$ cat src/rtl/axi4_lite_pkg.sv
// Shared types and constants for the AXI4-Lite command master.
package axi4_lite_pkg;

  // Default geometry: 16-bit byte address, 4-byte data bus.
  localparam int unsigned A_DEF = 16;
  localparam int unsigned N_DEF = 4;

  // AXI response encodings, passed through untouched.
  localparam logic [1:0] OKAY   = 2'b00;
  localparam logic [1:0] EXOKAY = 2'b01;
  localparam logic [1:0] SLVERR = 2'b10;
  localparam logic [1:0] DECERR = 2'b11;

  // Transaction sequencing: one outstanding access at a time.
  typedef enum logic [2:0] {
    ST_IDLE  = 3'd0,
    ST_WR    = 3'd1,
    ST_WR_B  = 3'd2,
    ST_RD_AR = 3'd3,
    ST_RD_R  = 3'd4,
    ST_RSP   = 3'd5
  } state_t;

  // Command and response payloads at the default geometry.
  typedef struct packed {
    logic               wr;
    logic [A_DEF-1:0]   addr;
    logic [N_DEF*8-1:0] wdata;
    logic [N_DEF-1:0]   wstrb;
  } cmd_t;

  typedef struct packed {
    logic               wr;
    logic [N_DEF*8-1:0] rdata;
    logic [1:0]         resp;
  } rsp_t;

endpackage

$ cat src/rtl/axi4_lite_cmd_master_if.sv
// Command/response streams plus AXI4-Lite master channels, bundled.
interface axi4_lite_cmd_master_if #(
  parameter int unsigned A = 16,
  parameter int unsigned N = 4
);

  // Command stream
  logic             cmd_valid;
  logic             cmd_ready;
  logic             cmd_wr;
  logic [A-1:0]     cmd_addr;
  logic [N*8-1:0]   cmd_wdata;
  logic [N-1:0]     cmd_wstrb;

  // Response stream
  logic             rsp_valid;
  logic             rsp_ready;
  logic             rsp_wr;
  logic [N*8-1:0]   rsp_rdata;
  logic [1:0]       rsp_resp;

  // AXI4-Lite write address / data / response
  logic [A-1:0]     awaddr;
  logic [2:0]       awprot;
  logic             awvalid;
  logic             awready;
  logic [N*8-1:0]   wdata;
  logic [N-1:0]     wstrb;
  logic             wvalid;
  logic             wready;
  logic [1:0]       bresp;
  logic             bvalid;
  logic             bready;

  // AXI4-Lite read address / data
  logic [A-1:0]     araddr;
  logic [2:0]       arprot;
  logic             arvalid;
  logic             arready;
  logic [N*8-1:0]   rdata;
  logic [1:0]       rresp;
  logic             rvalid;
  logic             rready;

  // Initiator view (the command master itself)
  modport master (
    input  cmd_valid, cmd_wr, cmd_addr, cmd_wdata, cmd_wstrb,
    output cmd_ready,
    output rsp_valid, rsp_wr, rsp_rdata, rsp_resp,
    input  rsp_ready,
    output awaddr, awprot, awvalid,
    input  awready,
    output wdata, wstrb, wvalid,
    input  wready,
    input  bresp, bvalid,
    output bready,
    output araddr, arprot, arvalid,
    input  arready,
    input  rdata, rresp, rvalid,
    output rready
  );

  // Environment view (command source, response sink and AXI slave)
  modport slave (
    output cmd_valid, cmd_wr, cmd_addr, cmd_wdata, cmd_wstrb,
    input  cmd_ready,
    input  rsp_valid, rsp_wr, rsp_rdata, rsp_resp,
    output rsp_ready,
    input  awaddr, awprot, awvalid,
    output awready,
    input  wdata, wstrb, wvalid,
    output wready,
    output bresp, bvalid,
    input  bready,
    input  araddr, arprot, arvalid,
    output arready,
    output rdata, rresp, rvalid,
    input  rready
  );

endinterface

$ cat src/rtl/axi4_lite_cmd_master.sv
// AXI4-Lite initiator: turns one command into one read or write
// transaction and returns its result on the response stream.
module axi4_lite_cmd_master
  import axi4_lite_pkg::*;
#(
  parameter int unsigned A = 16,
  parameter int unsigned N = 4
) (
  input  logic                   aclk,
  input  logic                   areset,
  axi4_lite_cmd_master_if.master bus
);

  localparam int unsigned DW = N * 8;

  typedef struct packed {
    logic          wr;
    logic [A-1:0]  addr;
    logic [DW-1:0] wdata;
    logic [N-1:0]  wstrb;
  } cmd_pl_t;

  typedef struct packed {
    logic          wr;
    logic [DW-1:0] rdata;
    logic [1:0]    resp;
  } rsp_pl_t;

  state_t  r_state;
  cmd_pl_t r_cmd;
  rsp_pl_t r_rsp;
  logic    r_awvalid;
  logic    r_wvalid;
  logic    r_arvalid;
  logic    r_bready;
  logic    r_rready;
  logic    r_rsp_valid;

  // A channel is still pending if its valid is up and no handshake this cycle.
  logic w_aw_pend;
  logic w_w_pend;

  assign w_aw_pend = r_awvalid && !bus.awready;
  assign w_w_pend  = r_wvalid  && !bus.wready;

  // Command acceptance is a pure function of state, blocked during reset.
  assign bus.cmd_ready = (r_state == ST_IDLE) && !areset;

  assign bus.awaddr    = r_cmd.addr;
  assign bus.awprot    = 3'b000;
  assign bus.awvalid   = r_awvalid;
  assign bus.wdata     = r_cmd.wdata;
  assign bus.wstrb     = r_cmd.wstrb;
  assign bus.wvalid    = r_wvalid;
  assign bus.bready    = r_bready;
  assign bus.araddr    = r_cmd.addr;
  assign bus.arprot    = 3'b000;
  assign bus.arvalid   = r_arvalid;
  assign bus.rready    = r_rready;

  assign bus.rsp_valid = r_rsp_valid;
  assign bus.rsp_wr    = r_rsp.wr;
  assign bus.rsp_rdata = r_rsp.rdata;
  assign bus.rsp_resp  = r_rsp.resp;

  // Transaction FSM with all channel controls and captures registered.
  always_ff @(posedge aclk) begin
    if (areset) begin
      r_state     <= ST_IDLE;
      r_cmd       <= '0;
      r_rsp       <= '0;
      r_awvalid   <= 1'b0;
      r_wvalid    <= 1'b0;
      r_arvalid   <= 1'b0;
      r_bready    <= 1'b0;
      r_rready    <= 1'b0;
      r_rsp_valid <= 1'b0;
    end else begin
      case (r_state)
        ST_IDLE: begin
          if (bus.cmd_valid) begin
            r_cmd <= cmd_pl_t'{wr:    bus.cmd_wr,
                               addr:  bus.cmd_addr,
                               wdata: bus.cmd_wdata,
                               wstrb: bus.cmd_wstrb};
            if (bus.cmd_wr) begin
              r_awvalid <= 1'b1;
              r_wvalid  <= 1'b1;
              r_state   <= ST_WR;
            end else begin
              r_arvalid <= 1'b1;
              r_state   <= ST_RD_AR;
            end
          end
        end

        // AW and W retire independently; B is opened once both are done.
        ST_WR: begin
          if (r_awvalid && bus.awready) r_awvalid <= 1'b0;
          if (r_wvalid && bus.wready)   r_wvalid  <= 1'b0;
          if (!w_aw_pend && !w_w_pend) begin
            r_bready <= 1'b1;
            r_state  <= ST_WR_B;
          end
        end

        ST_WR_B: begin
          if (bus.bvalid) begin
            r_bready    <= 1'b0;
            r_rsp       <= rsp_pl_t'{wr: 1'b1, rdata: '0, resp: bus.bresp};
            r_rsp_valid <= 1'b1;
            r_state     <= ST_RSP;
          end
        end

        ST_RD_AR: begin
          if (bus.arready) begin
            r_arvalid <= 1'b0;
            r_rready  <= 1'b1;
            r_state   <= ST_RD_R;
          end
        end

        ST_RD_R: begin
          if (bus.rvalid) begin
            r_rready    <= 1'b0;
            r_rsp       <= rsp_pl_t'{wr: 1'b0, rdata: bus.rdata, resp: bus.rresp};
            r_rsp_valid <= 1'b1;
            r_state     <= ST_RSP;
          end
        end

        // Result held stable until the sink takes it.
        ST_RSP: begin
          if (bus.rsp_ready) begin
            r_rsp_valid <= 1'b0;
            r_state     <= ST_IDLE;
          end
        end

        default: r_state <= ST_IDLE;
      endcase
    end
  end

endmodule

$ cat src/flat_wrapper.sv
// flat-port wrapper written by rule: the top's interface ports become plain ports
module axi4_lite_cmd_master_flat import axi4_lite_pkg::*;
#(
  parameter int unsigned A = 16,
  parameter int unsigned N = 4
)
  (aclk, areset, bus_cmd_valid, bus_cmd_wr, bus_cmd_addr, bus_cmd_wdata, bus_cmd_wstrb, bus_cmd_ready, bus_rsp_valid, bus_rsp_wr, bus_rsp_rdata, bus_rsp_resp, bus_rsp_ready, bus_awaddr, bus_awprot, bus_awvalid, bus_awready, bus_wdata, bus_wstrb, bus_wvalid, bus_wready, bus_bresp, bus_bvalid, bus_bready, bus_araddr, bus_arprot, bus_arvalid, bus_arready, bus_rdata, bus_rresp, bus_rvalid, bus_rready);
  axi4_lite_cmd_master_if #(.A(A), .N(N)) bus_i ();
  input  logic aclk;
  input  logic areset;
  input wire logic [$bits(bus_i.cmd_valid)-1:0] bus_cmd_valid;
  input wire logic [$bits(bus_i.cmd_wr)-1:0] bus_cmd_wr;
  input wire logic [$bits(bus_i.cmd_addr)-1:0] bus_cmd_addr;
  input wire logic [$bits(bus_i.cmd_wdata)-1:0] bus_cmd_wdata;
  input wire logic [$bits(bus_i.cmd_wstrb)-1:0] bus_cmd_wstrb;
  output wire logic [$bits(bus_i.cmd_ready)-1:0] bus_cmd_ready;
  output wire logic [$bits(bus_i.rsp_valid)-1:0] bus_rsp_valid;
  output wire logic [$bits(bus_i.rsp_wr)-1:0] bus_rsp_wr;
  output wire logic [$bits(bus_i.rsp_rdata)-1:0] bus_rsp_rdata;
  output wire logic [$bits(bus_i.rsp_resp)-1:0] bus_rsp_resp;
  input wire logic [$bits(bus_i.rsp_ready)-1:0] bus_rsp_ready;
  output wire logic [$bits(bus_i.awaddr)-1:0] bus_awaddr;
  output wire logic [$bits(bus_i.awprot)-1:0] bus_awprot;
  output wire logic [$bits(bus_i.awvalid)-1:0] bus_awvalid;
  input wire logic [$bits(bus_i.awready)-1:0] bus_awready;
  output wire logic [$bits(bus_i.wdata)-1:0] bus_wdata;
  output wire logic [$bits(bus_i.wstrb)-1:0] bus_wstrb;
  output wire logic [$bits(bus_i.wvalid)-1:0] bus_wvalid;
  input wire logic [$bits(bus_i.wready)-1:0] bus_wready;
  input wire logic [$bits(bus_i.bresp)-1:0] bus_bresp;
  input wire logic [$bits(bus_i.bvalid)-1:0] bus_bvalid;
  output wire logic [$bits(bus_i.bready)-1:0] bus_bready;
  output wire logic [$bits(bus_i.araddr)-1:0] bus_araddr;
  output wire logic [$bits(bus_i.arprot)-1:0] bus_arprot;
  output wire logic [$bits(bus_i.arvalid)-1:0] bus_arvalid;
  input wire logic [$bits(bus_i.arready)-1:0] bus_arready;
  input wire logic [$bits(bus_i.rdata)-1:0] bus_rdata;
  input wire logic [$bits(bus_i.rresp)-1:0] bus_rresp;
  input wire logic [$bits(bus_i.rvalid)-1:0] bus_rvalid;
  output wire logic [$bits(bus_i.rready)-1:0] bus_rready;
  assign bus_i.cmd_valid = bus_cmd_valid;
  assign bus_i.cmd_wr = bus_cmd_wr;
  assign bus_i.cmd_addr = bus_cmd_addr;
  assign bus_i.cmd_wdata = bus_cmd_wdata;
  assign bus_i.cmd_wstrb = bus_cmd_wstrb;
  assign bus_cmd_ready = bus_i.cmd_ready;
  assign bus_rsp_valid = bus_i.rsp_valid;
  assign bus_rsp_wr = bus_i.rsp_wr;
  assign bus_rsp_rdata = bus_i.rsp_rdata;
  assign bus_rsp_resp = bus_i.rsp_resp;
  assign bus_i.rsp_ready = bus_rsp_ready;
  assign bus_awaddr = bus_i.awaddr;
  assign bus_awprot = bus_i.awprot;
  assign bus_awvalid = bus_i.awvalid;
  assign bus_i.awready = bus_awready;
  assign bus_wdata = bus_i.wdata;
  assign bus_wstrb = bus_i.wstrb;
  assign bus_wvalid = bus_i.wvalid;
  assign bus_i.wready = bus_wready;
  assign bus_i.bresp = bus_bresp;
  assign bus_i.bvalid = bus_bvalid;
  assign bus_bready = bus_i.bready;
  assign bus_araddr = bus_i.araddr;
  assign bus_arprot = bus_i.arprot;
  assign bus_arvalid = bus_i.arvalid;
  assign bus_i.arready = bus_arready;
  assign bus_i.rdata = bus_rdata;
  assign bus_i.rresp = bus_rresp;
  assign bus_i.rvalid = bus_rvalid;
  assign bus_rready = bus_i.rready;
  axi4_lite_cmd_master #(.A(A), .N(N)) u_core (.aclk(aclk), .areset(areset), .bus(bus_i));
endmodule
$ cat config.mk
export PLATFORM = ihp-sg13g2
export DESIGN_NAME = axi4_lite_cmd_master_flat
export DESIGN_NICKNAME = d
export VERILOG_FILES = /design/src/rtl/axi4_lite_pkg.sv /design/src/rtl/axi4_lite_cmd_master_if.sv /design/src/rtl/axi4_lite_cmd_master.sv /design/src/flat_wrapper.sv
export SDC_FILE = /design/constraint.sdc
export NUM_CORES = 1
export LEC_CHECK = 0
export ABC_AREA = 0
export BUFFER_PORTS_ARGS = -buffer_cell sg13g2_buf_4
export CAP_MARGIN = 20
export CORE_UTILIZATION = 52
export CTS_CLUSTER_DIAMETER = 200
export DETAILED_ROUTE_END_ITERATION = 12
export PLACE_DENSITY = 0.89
export SYNTH_ARGS = -nofsm -noshare
export SYNTH_HDL_FRONTEND = slang
export SYNTH_SLANG_ARGS = --single-unit
export TNS_END_PERCENT = 30
$ cat constraint.sdc
create_clock -name aclk -period 2.7 [get_ports aclk]
set_clock_uncertainty 0.2 [all_clocks]
set_input_delay 0.405 -clock aclk [delete_from_list [all_inputs] [get_ports aclk]]
set_output_delay 0.405 -clock aclk [all_outputs]
set_load 0.02 [all_outputs]
==> qor.csv, run 1 <==
metric,value,unit
grt_first_pass_wirelength,28.3,mm
numCtsBuffers,17,
worstPathRequired,2700,ps
start_util,54.3,%
power_density,362,nW/um2
synth_mux_area_share,0.707,%
ctsResizeCount,0,
slowest_stage,nor2b_2,
finalCriticalPeriod,1840,ps
synth_compound_area_share,12.9,%
port_buffers,207,
cpMostUsedCell,buf_1,
synth_xor_area_share,0,%
hp-class,input port to flop,
grt_setup_unrepaired,false,
cts_tree,done,
routed_wl,19.1,mm
critPathMaxStageDelay,200,ps
die_w,157,um
place.gp.congestion,0.589,
synth_warnings,1,
switchingPower,1.02,mW
yosysUniqueCellTypes,27,
nets,855,
seq_area_frac_synth,61.1,%
fin_util,82.0,%
hold_viol_final,0,
critPathLaunchType,flop,
io_pins,214,
crit_arrival,1840,ps
vdd_drop_max,15.7,mV
yosys.area.top_type,dfrbpq_1,
avgViaCountPerCell,5.11,
drv_fanout,1,
n_tap_cell,0,
wl_metal4,337,um
clkPwrFrac,18.4,%
status,"complete, but fails checks",
place_ws,786,ps
clock_latency,330,ps
grt_pass1_vias,3965,
clock-sinks,96,
placed_area,11200,um2
drtIter0Drc,212,
instances_no_fill,755,
first_pass_iters,4,
fin_setup_tns,0,ps
synthCells,445,
worst_pin_slew,514,ps
drcViolationCount,0,
antenna_found_initial,0,
wl_metal3,8.24,mm
root_buffer,buf_4,
cap_violations,0,
cp_max_fo,8,
cts_setup_buffers,0,
path_class,flop to flop,
synth_top_area_share,61.1,%
worstHoldStart,areset,
path_cells,buf_1 > nor2b_2 > a22oi_1 > or2_1 > buf_1 > buf_1 > buf_1 > nor2b_1 > nor3_1,
grt_max_degree,17,
design_area,11600,um2
p_leak,266,nW
setup_slack,862,ps
fin_crit_sh,68.1,%
max_clock_freq,544,MHz
whs,39.0,ps
crit_start,u_core.r_state[2],
grt_usage,10.4,%
ys_top_cells_by_count,"nand2_1, dfrbpq_1, a21oi_1",
yosys-top-cells-area,"dfrbpq_1, nand2_1, a21oi_1",
hold_buffers,0,
intPower,3.18,mW
slew_violations,0,
violations,max-fanout violations,
layout-drive-gt1-share,29.8,%
num_rows,31,
gr-total-overflow,0,
post_synth_and_or_nand_nor_area_fraction,18.0,%
place_hpwl,16.2,mm
fp.coreArea,14200,um2
synth_comb_area_leader,simple AND/OR/NAND/NOR gates,
cts_max_level,4,
n_antenna_cell,0,
endpoint_kind,flop,
synth.most_common_cell,nand2_1,
synthToLayoutAreaGrowth,50.9,%
seqPwrFrac,55.7,%
power,4.20,mW
place_inst,738,
ys_ff_latch,96,
ys.flop_type,dfrbpq_1,
slew_headroom,79.5,%
crit_family,buffers and inverters,
clk_pin_slew,40,ps
swShare,24.3,%
synth_area,7700,um2
wl_metal2,10.5,mm
dieArea,24500,um2
die_h,157,um
ant_nets,0,
crit_buf_inv,4,
report.final.setup_viol,0,
syn_avg_cell_area,17.3,um2
clockBufferDepth,2,
num_vias,3857,
reg2reg_from,u_core.r_state[2],
wl_per_cell,25.3,um
power_frac_comb,25.9,%
[flip-flops by register name, indices dropped and copies added (netlist names)]
signal                cells
u_core.bus.rsp_rdata     32
u_core.bus.wdata         32
u_core.bus.araddr        16
u_core.bus.wstrb          4
u_core.r_state            3
u_core.bus.rsp_resp       2
u_core.bus.arvalid        1
u_core.bus.awvalid        1
u_core.bus.bready         1
u_core.bus.rready         1
u_core.bus.rsp_valid      1
u_core.bus.rsp_wr         1
u_core.bus.wvalid         1
[final timing paths]
| path | depth (start not counted) | slack, ps | end |
|---|---|---|---|
| max | 9 | 860 | u_core.bus.rsp_resp[0] |
| min | 2 | 40 | u_core.bus.awvalid |
| max reg2reg | 9 | 860 | u_core.bus.rsp_resp[0] |
| min reg2reg | 1 | 90 | u_core.bus.rready |
[cells by family after synthesis]
kind of cell,after synthesis
mux,3
flops,96
compound gates,101
simple gates,180
other cells,2
buf+inv,63
[final cells by class]
type	instances	area [um2]
repair buffers	250	3320
inverters	6	32.7
flip-flops and latches	96	4700
clock buffers	17	392
multi-input cells	284	2430
tie cells	102	740
fillers	513	2560
[power by group through the flow]
stage                     clock network (mW)  logic [mW]  registers, mW
after detailed placement                   0        1.08           2.36
final                                  0.775        1.09           2.34
after global routing                   0.846        1.18           2.36
after global placement                     0        1.05           2.35
after floorplan                            0       0.507           2.45
after CTS                              0.791        1.09           2.34
[layout by cell type, fill, tap and decap left out, types with 2 or more instances in the layout]
cell / netlist / routed
buf_8: 2 / 16
inv_1: 6 / 6
tiehi: 1 / 96
a21oi_1: 58 / 58
or2_1: 2 / 2
tielo: 1 / 6
nand2_1: 109 / 109
nor4_1: 3 / 3
nor3_1: 4 / 4
a22oi_1: 37 / 37
and3_1: 2 / 2
o21ai_1: 4 / 4
nand3b_1: 2 / 2
nand2b_1: 2 / 2
mux2_1: 3 / 3
buf_4: 1 / 208
and2_1: 2 / 2
dfrbpq_1: 96 / 96
buf_1: 40 / 43
nor2_1: 40 / 40
nand3_1: 2 / 2
nor2b_1: 11 / 11
[layer usage]
metal   share of wire (%)  up-vias  GRT usage, %
Metal1                  -     2057             -
Metal2                 55     1735          27.1
Metal3                 43       65          15.8
Metal4                1.8        0        0.0186
Metal5                  0        -             0
No activity file was read; power rests on OpenSTA's default activity.
==> run 2, diff against run 1 <==
- CORE_UTILIZATION: 52 -> 43
- PLACE_DENSITY: 0.89 -> 0.78
- clock period: 2.7 -> 1.57 ns (I/O delays scaled with it)
==> run 2 against run 1 <==
Against the previous run:
- the flow still finishes with violations (max-fanout violations)
- combinational power increased by 93%
- setup slack got worse by 810 ps
- clock power increased by 74%
- count of clock-buffer cells in the layout unchanged
- critical path depth decreased by 6
- sequential cell count unchanged
- total power increased by 78%
- wire length increased by 11%
- critical endpoint is now bus_cmd_ready
==> qor.csv, run 2 (synthesis gave the netlist of run 1 again) <==
metric,value,unit,change
grt_usage,10.0,%,was 10.4%
violations,max-fanout violations,,unchanged
routed_wl,21.2,mm,was 19.1 mm
layout-drive-gt1-share,27.5,%,was 29.8%
wl_per_cell,24.7,um,was 25.3 um
slew_violations,0,,unchanged
grt_first_pass_wirelength,31.8,mm,was 28.3 mm
port_buffers,207,,unchanged
clkPwrFrac,18.1,%,was 18.4%
n_antenna_cell,0,,unchanged
drcViolationCount,0,,unchanged
grt_pass1_vias,4402,,was 3965
seqPwrFrac,53.9,%,was 55.7%
place.gp.congestion,0.591,,was 0.589
intPower,5.65,mW,was 3.18 mW
vdd_drop_max,14.1,mV,was 15.7 mV
nets,959,,was 855
hold_viol_final,0,,unchanged
power_frac_comb,28.1,%,was 25.9%
place_hpwl,15.7,mm,was 16.2 mm
crit_buf_inv,2,,was 4
drtIter0Drc,163,,was 212
antenna_found_initial,0,,unchanged
reg2reg_depth,7,,was 9
die_h,169,um,was 157 um
report.final.setup_viol,0,,unchanged
cap_violations,0,,unchanged
worst_pin_slew,203,ps,was 514 ps
wl_metal3,8.65,mm,was 8.24 mm
crit_family,buffers and inverters,,unchanged
status,"complete, but fails checks",,unchanged
swShare,24.4,%,was 24.3%
finalCriticalPeriod,1520,ps,
fp.coreArea,17700,um2,was 14200 um2
cp_max_fo,6,,was 8
switchingPower,1.83,mW,was 1.02 mW
wl_metal2,12.3,mm,was 10.5 mm
power,7.48,mW,was 4.20 mW
start_util,43.6,%,was 54.3%
hp-class,input port to flop,,unchanged
cts_max_level,4,,unchanged
gr-total-overflow,0,,unchanged
critPathMaxStageDelay,220,ps,was 200 ps
path_class,flop to output pin,,was flop to flop
clock-sinks,96,,unchanged
endpoint_kind,output pin,,was flop
cts_tree,done,,unchanged
drv_fanout,1,,unchanged
clockBufferDepth,2,,unchanged
r2r-end,u_core.bus.araddr[0],,was u_core.bus.rsp_resp[0]
clock_latency,330,ps,about the same
fin_setup_tns,0,ps,unchanged
num_vias,4262,,was 3857
clk_pin_slew,40,ps,about the same
worstPathRequired,1130,ps,was 2700 ps
crit_start,u_core.r_state[1],,was u_core.r_state[2]
reg2reg_from,u_core.r_state[2],,unchanged
power_density,565,nW/um2,was 362 nW/um2
num_rows,35,,was 31
slew_headroom,91.9,%,was 79.5%
dieArea,28500,um2,was 24500 um2
cp.depth,3,,was 9
root_buffer,buf_4,,unchanged
final_cell_mix,"buf_4, nand2_1, dfrbpq_1, tiehi, dlygate4sd3_1",,"was buf_4, nand2_1, dfrbpq_1, tiehi, a21oi_1"
numCtsBuffers,17,,unchanged
n_tap_cell,0,,unchanged
cp-endpoint,bus_cmd_ready,,was u_core.bus.rsp_resp[0]
slowest_stage,dfrbpq_1,,was nor2b_2
first_pass_iters,4,,unchanged
die_w,169,um,was 157 um
grt_setup_unrepaired,true,,was false
crit_arrival,1080,ps,was 1840 ps
ant_nets,0,,unchanged
grt_max_degree,17,,unchanged
rrSetupSlack,60,ps,was 860 ps
mostFrequentLayoutCell,buf_4,,unchanged
fin_crit_sh,96.6,%,
max_clock_freq,659,MHz,
worstHoldStart,bus_rresp[0],,was areset
critPathLaunchType,flop,,unchanged
synthToLayoutAreaGrowth,72.1,%,was 50.9%
p_leak,402,nW,was 266 nW
wl_metal4,301,um,was 337 um
io_pins,214,,unchanged
fin_util,75.0,%,was 82.0%
path_cells,buf_1 > nor4_1 > buf_4,,was buf_1 > nor2b_2 > a22oi_1 > or2_1 > buf_1 > buf_1 > buf_1 > nor2b_1 > nor3_1
avgViaCountPerCell,4.96,,was 5.11
run 2: changes by cell type in the layout (fill, tap and decap cells not counted), sizes merged:
cell         delta
buf            +12
dlygate4sd3    +92
run 2: worst min path at each step:
| stage | to | slack, ps | cells after the start |
|---|---|---|---|
| finish | u_core.bus.rsp_resp[0] | 20 | 4 |
| global route | u_core.bus.rsp_resp[0] | 30 | 4 |
| CTS | u_core.bus.rsp_resp[0] | 20 | 4 |
| detailed placement | u_core.bus.wdata[1] | 90 | 2 |
| global placement | u_core.bus.bready | 80 | 2 |
| floorplan | u_core.bus.bready | 130 | 2 |
run 2: power groups by stage:
stage	Combinational (mW)	Sequential (mW)	Clock [mW]
6_report	2.10	4.03	1.35
5_1_grt	2.27	4.06	1.48
4_1_cts	2.08	4.03	1.39
3_5_place_dp	1.92	4.06	0
3_3_place_gp	1.88	4.05	0
2_1_floorplan	0.872	4.21	0
run 2: worst reg2reg max path, delay by kind of cell, from the launching register on:
family | cells | stage delay [ps]
buf+inv | 4 | 550
simple gates | 2 | 310
flops | 1 | 230
compound gates | 1 | 80
run 2: stage by stage:
stage	worst slack (ps)	hold WS (ps)	area (um2)	instances
4_1_cts	47.9	16.0	13200	858
2_1_floorplan	331	125	8420	545
3_3_place_gp	169	84.3	11300	747
3_5_place_dp	78.5	91.4	11300	749
5_1_grt	-28.3	33.5	13200	859
6_report	52.6	20.0	13200	859
run 2: final cells by class:
cell class | instances | area (um2)
fill | 751 | 4410
inverter | 6 | 32.7
clock buffer | 17 | 392
multi-input combinational | 284 | 2440
sequential | 96 | 4700
timing repair buffer | 354 | 4940
tie | 102 | 740
run 2: layer usage:
metal	part of all wire, %	global-route usage (%)
Metal2	58	27.6
Metal3	41	14.0
Metal4	1.4	0.0801
Metal5	0	0
run 2: timing repair:
action,4_1_cts,5_1_grt
endpoints found under the setup margin,0,26
resized for setup,0,1
hold endpoints to repair,91,0
setup buffers,0,1
hold buffers,92,0
==> run 3, diff against run 2 <==
- CAP_MARGIN: 20 -> default
- CORE_MARGIN: default -> 22
- CORE_UTILIZATION: 43 -> 52
- PLACE_DENSITY: 0.78 -> 0.89
- clock period: 1.57 -> 1.8 ns (I/O delays scaled with it)
==> run 3 against run 2 <==
Against the previous run:
- the run still ends with max-fanout violations unresolved
- non-clock buffer count down 8
- first-iteration DRC count up 82%
- combinational power down 10%
- setup slack better by 76 ps
==> qor.csv, run 3 (synthesis gave the netlist of run 1 again) <==
metric,value,unit,change
status,"complete, but fails checks",,unchanged
violations,max-fanout violations,,unchanged
grt_pass1_vias,4925,,was 4402
vdd_drop_max,12.6,mV,was 14.1 mV
endpoint_kind,flop,,was output pin
grt_first_pass_wirelength,39.7,mm,was 31.8 mm
first_pass_iters,4,,unchanged
num_rows,32,,was 35
hp-class,input port to flop,,unchanged
slew_headroom,84.9,%,was 91.9%
avgViaCountPerCell,5.64,,was 4.96
p_leak,246,nW,was 402 nW
numCtsBuffers,17,,unchanged
cp_max_fo,7,,was 6
hold_buffers,89,,was 92
final_cell_mix,"buf_4, nand2_1, dfrbpq_1, tiehi, dlygate4sd3_1",,unchanged
power_frac_comb,28.4,%,was 28.1%
ant_nets,0,,unchanged
placed_area,11300,um2,about the same
num-fill-cells,413,,was 751
wl_metal4,1.24,mm,was 301 um
report.final.setup_viol,0,,unchanged
worst_pin_slew,379,ps,was 203 ps
intPower,4.90,mW,was 5.65 mW
clkPwrFrac,18.3,%,was 18.1%
root_buffer,buf_4,,unchanged
path_cells,buf_1 > nor2b_1 > nor2b_1 > nand2_1 > a22oi_1 > dlygate4sd3_1 > nor2_1,,was buf_1 > nor4_1 > buf_4
clock_latency,330,ps,about the same
clk_pin_slew,30,ps,was 40 ps
synthToLayoutAreaGrowth,70.5,%,was 72.1%
wl_per_cell,30.9,um,was 24.7 um
power_density,504,nW/um2,was 565 nW/um2
nets,951,,was 959
n_antenna_cell,0,,unchanged
cts_setup_buffers,0,,unchanged
critPathLaunchType,flop,,unchanged
drv_fanout,1,,unchanged
switchingPower,1.72,mW,was 1.83 mW
ctsResizeCount,0,,unchanged
drtIter0Drc,297,,was 163
fin_setup_tns,0,ps,unchanged
cpMostUsedCell,nor2b_1,,
crit_buf_inv,2,,unchanged
cts_max_level,4,,unchanged
max_clock_freq,598,MHz,
mostFrequentLayoutCell,buf_4,,unchanged
wl_metal3,10.5,mm,was 8.65 mm
die_h,166,um,was 169 um
swShare,26.0,%,was 24.4%
wl_metal2,14.6,mm,was 12.3 mm
place_hpwl,16.8,mm,was 15.7 mm
clock-sinks,96,,unchanged
finalCriticalPeriod,1670,ps,
place.gp.congestion,0.618,,was 0.591
routed_wl,26.3,mm,was 21.2 mm
die_w,166,um,was 169 um
grt_setup_unrepaired,false,,was true
clockBufferDepth,2,,unchanged
grt_max_degree,17,,unchanged
slowest_stage,dlygate4sd3_1,,was dfrbpq_1
cts_tree,done,,unchanged
hold_viol_final,0,,unchanged
start_util,52.4,%,was 43.6%
dieArea,27400,um2,was 28500 um2
crit_family,buffers and inverters,,unchanged
antenna_found_initial,0,,unchanged
port_buffers,207,,unchanged
design_area,13100,um2,was 13200 um2
gr-total-overflow,0,,unchanged
seqPwrFrac,53.3,%,was 53.9%
cap_violations,0,,unchanged
fin_crit_sh,92.9,%,
worstPathRequired,1810,ps,was 1130 ps
io_pins,214,,unchanged
grt_usage,12.9,%,was 10.0%
critPathMaxStageDelay,400,ps,was 220 ps
n_tap_cell,0,,unchanged
num_vias,4799,,was 4262
drcViolationCount,0,,unchanged
slew_violations,0,,unchanged
crit_arrival,1690,ps,was 1080 ps
path_class,flop to flop,,was flop to output pin
layout-drive-gt1-share,26.6,%,was 27.5%
fp.coreArea,14700,um2,was 17700 um2
[run 3: cell count changes in the layout (fill, tap and decap cells not counted)]
cell           previous run  this run
buf_2                     8         1
buf_1                    45        49
dlygate4sd3_1            92        89
buf_4                   209       208
buf_8                    17        16
nor2b_1                  10        11
nor2b_2                   2         1
[run 3: cell type report]
cell class / instances / area, um2 / area share, %
Sequential cell: 96 / 4700 / 35.8
Clock buffer: 17 / 392 / 2.99
Multi-Input combinational cell: 284 / 2430 / 18.5
Inverter: 6 / 32.7 / 0.249
Tie cell: 102 / 740 / 5.64
Timing Repair Buffer: 346 / 4820 / 36.7
[run 3: power groups by stage]
stage          registers [mW]  logic [mW]  clock network, mW
6_report                 3.53        1.88               1.21
5_1_grt                  3.55        2.01               1.29
4_1_cts                  3.51        1.79               1.20
3_5_place_dp             3.54        1.65                  0
3_3_place_gp             3.53        1.60                  0
2_1_floorplan            3.67       0.761                  0
[run 3: final timing paths]
kind	startpoint	end	slack, ps	cells past startpoint
min	bus_arready	u_core.bus.rready	40	4
min reg2reg	u_core.bus.bready	u_core.bus.bready	100	2
max reg2reg	u_core.r_state[0]	u_core.bus.awvalid	130	7
max	u_core.r_state[0]	u_core.bus.awvalid	130	7
[run 3: metrics by stage]
step                cells  worst slack, ps  utilization [%]  power [mW]  hold slack [ps]
finish                851              128             89.3        6.61             35.1
floorplan             545              524                -        4.43              125
CTS                   851              169             89.3        6.50             23.6
global placement      745              385             76.8        5.13             87.6
detailed placement    745              319             76.8        5.19             91.3
global route          851             17.4             89.3        6.85             18.5
[run 3: worst reg2reg max path, stage delays in order, from the launching register on]
cell and delay (ps):
dfrbpq_1 250, buf_1 130, nor2b_1 160, nor2b_1 200, nand2_1 90, a22oi_1 100, dlygate4sd3_1 400, nor2_1 30
[run 3: metal layers]
| layer | global-route usage, % | vias up | part of all wire (%) |
|---|---|---|---|
| Metal1 | - | 2261 | - |
| Metal2 | 35.9 | 2313 | 55 |
| Metal3 | 17.8 | 222 | 40 |
| Metal4 | 0.163 | 3 | 4.7 |
| Metal5 | 0 | - | 0.068 |
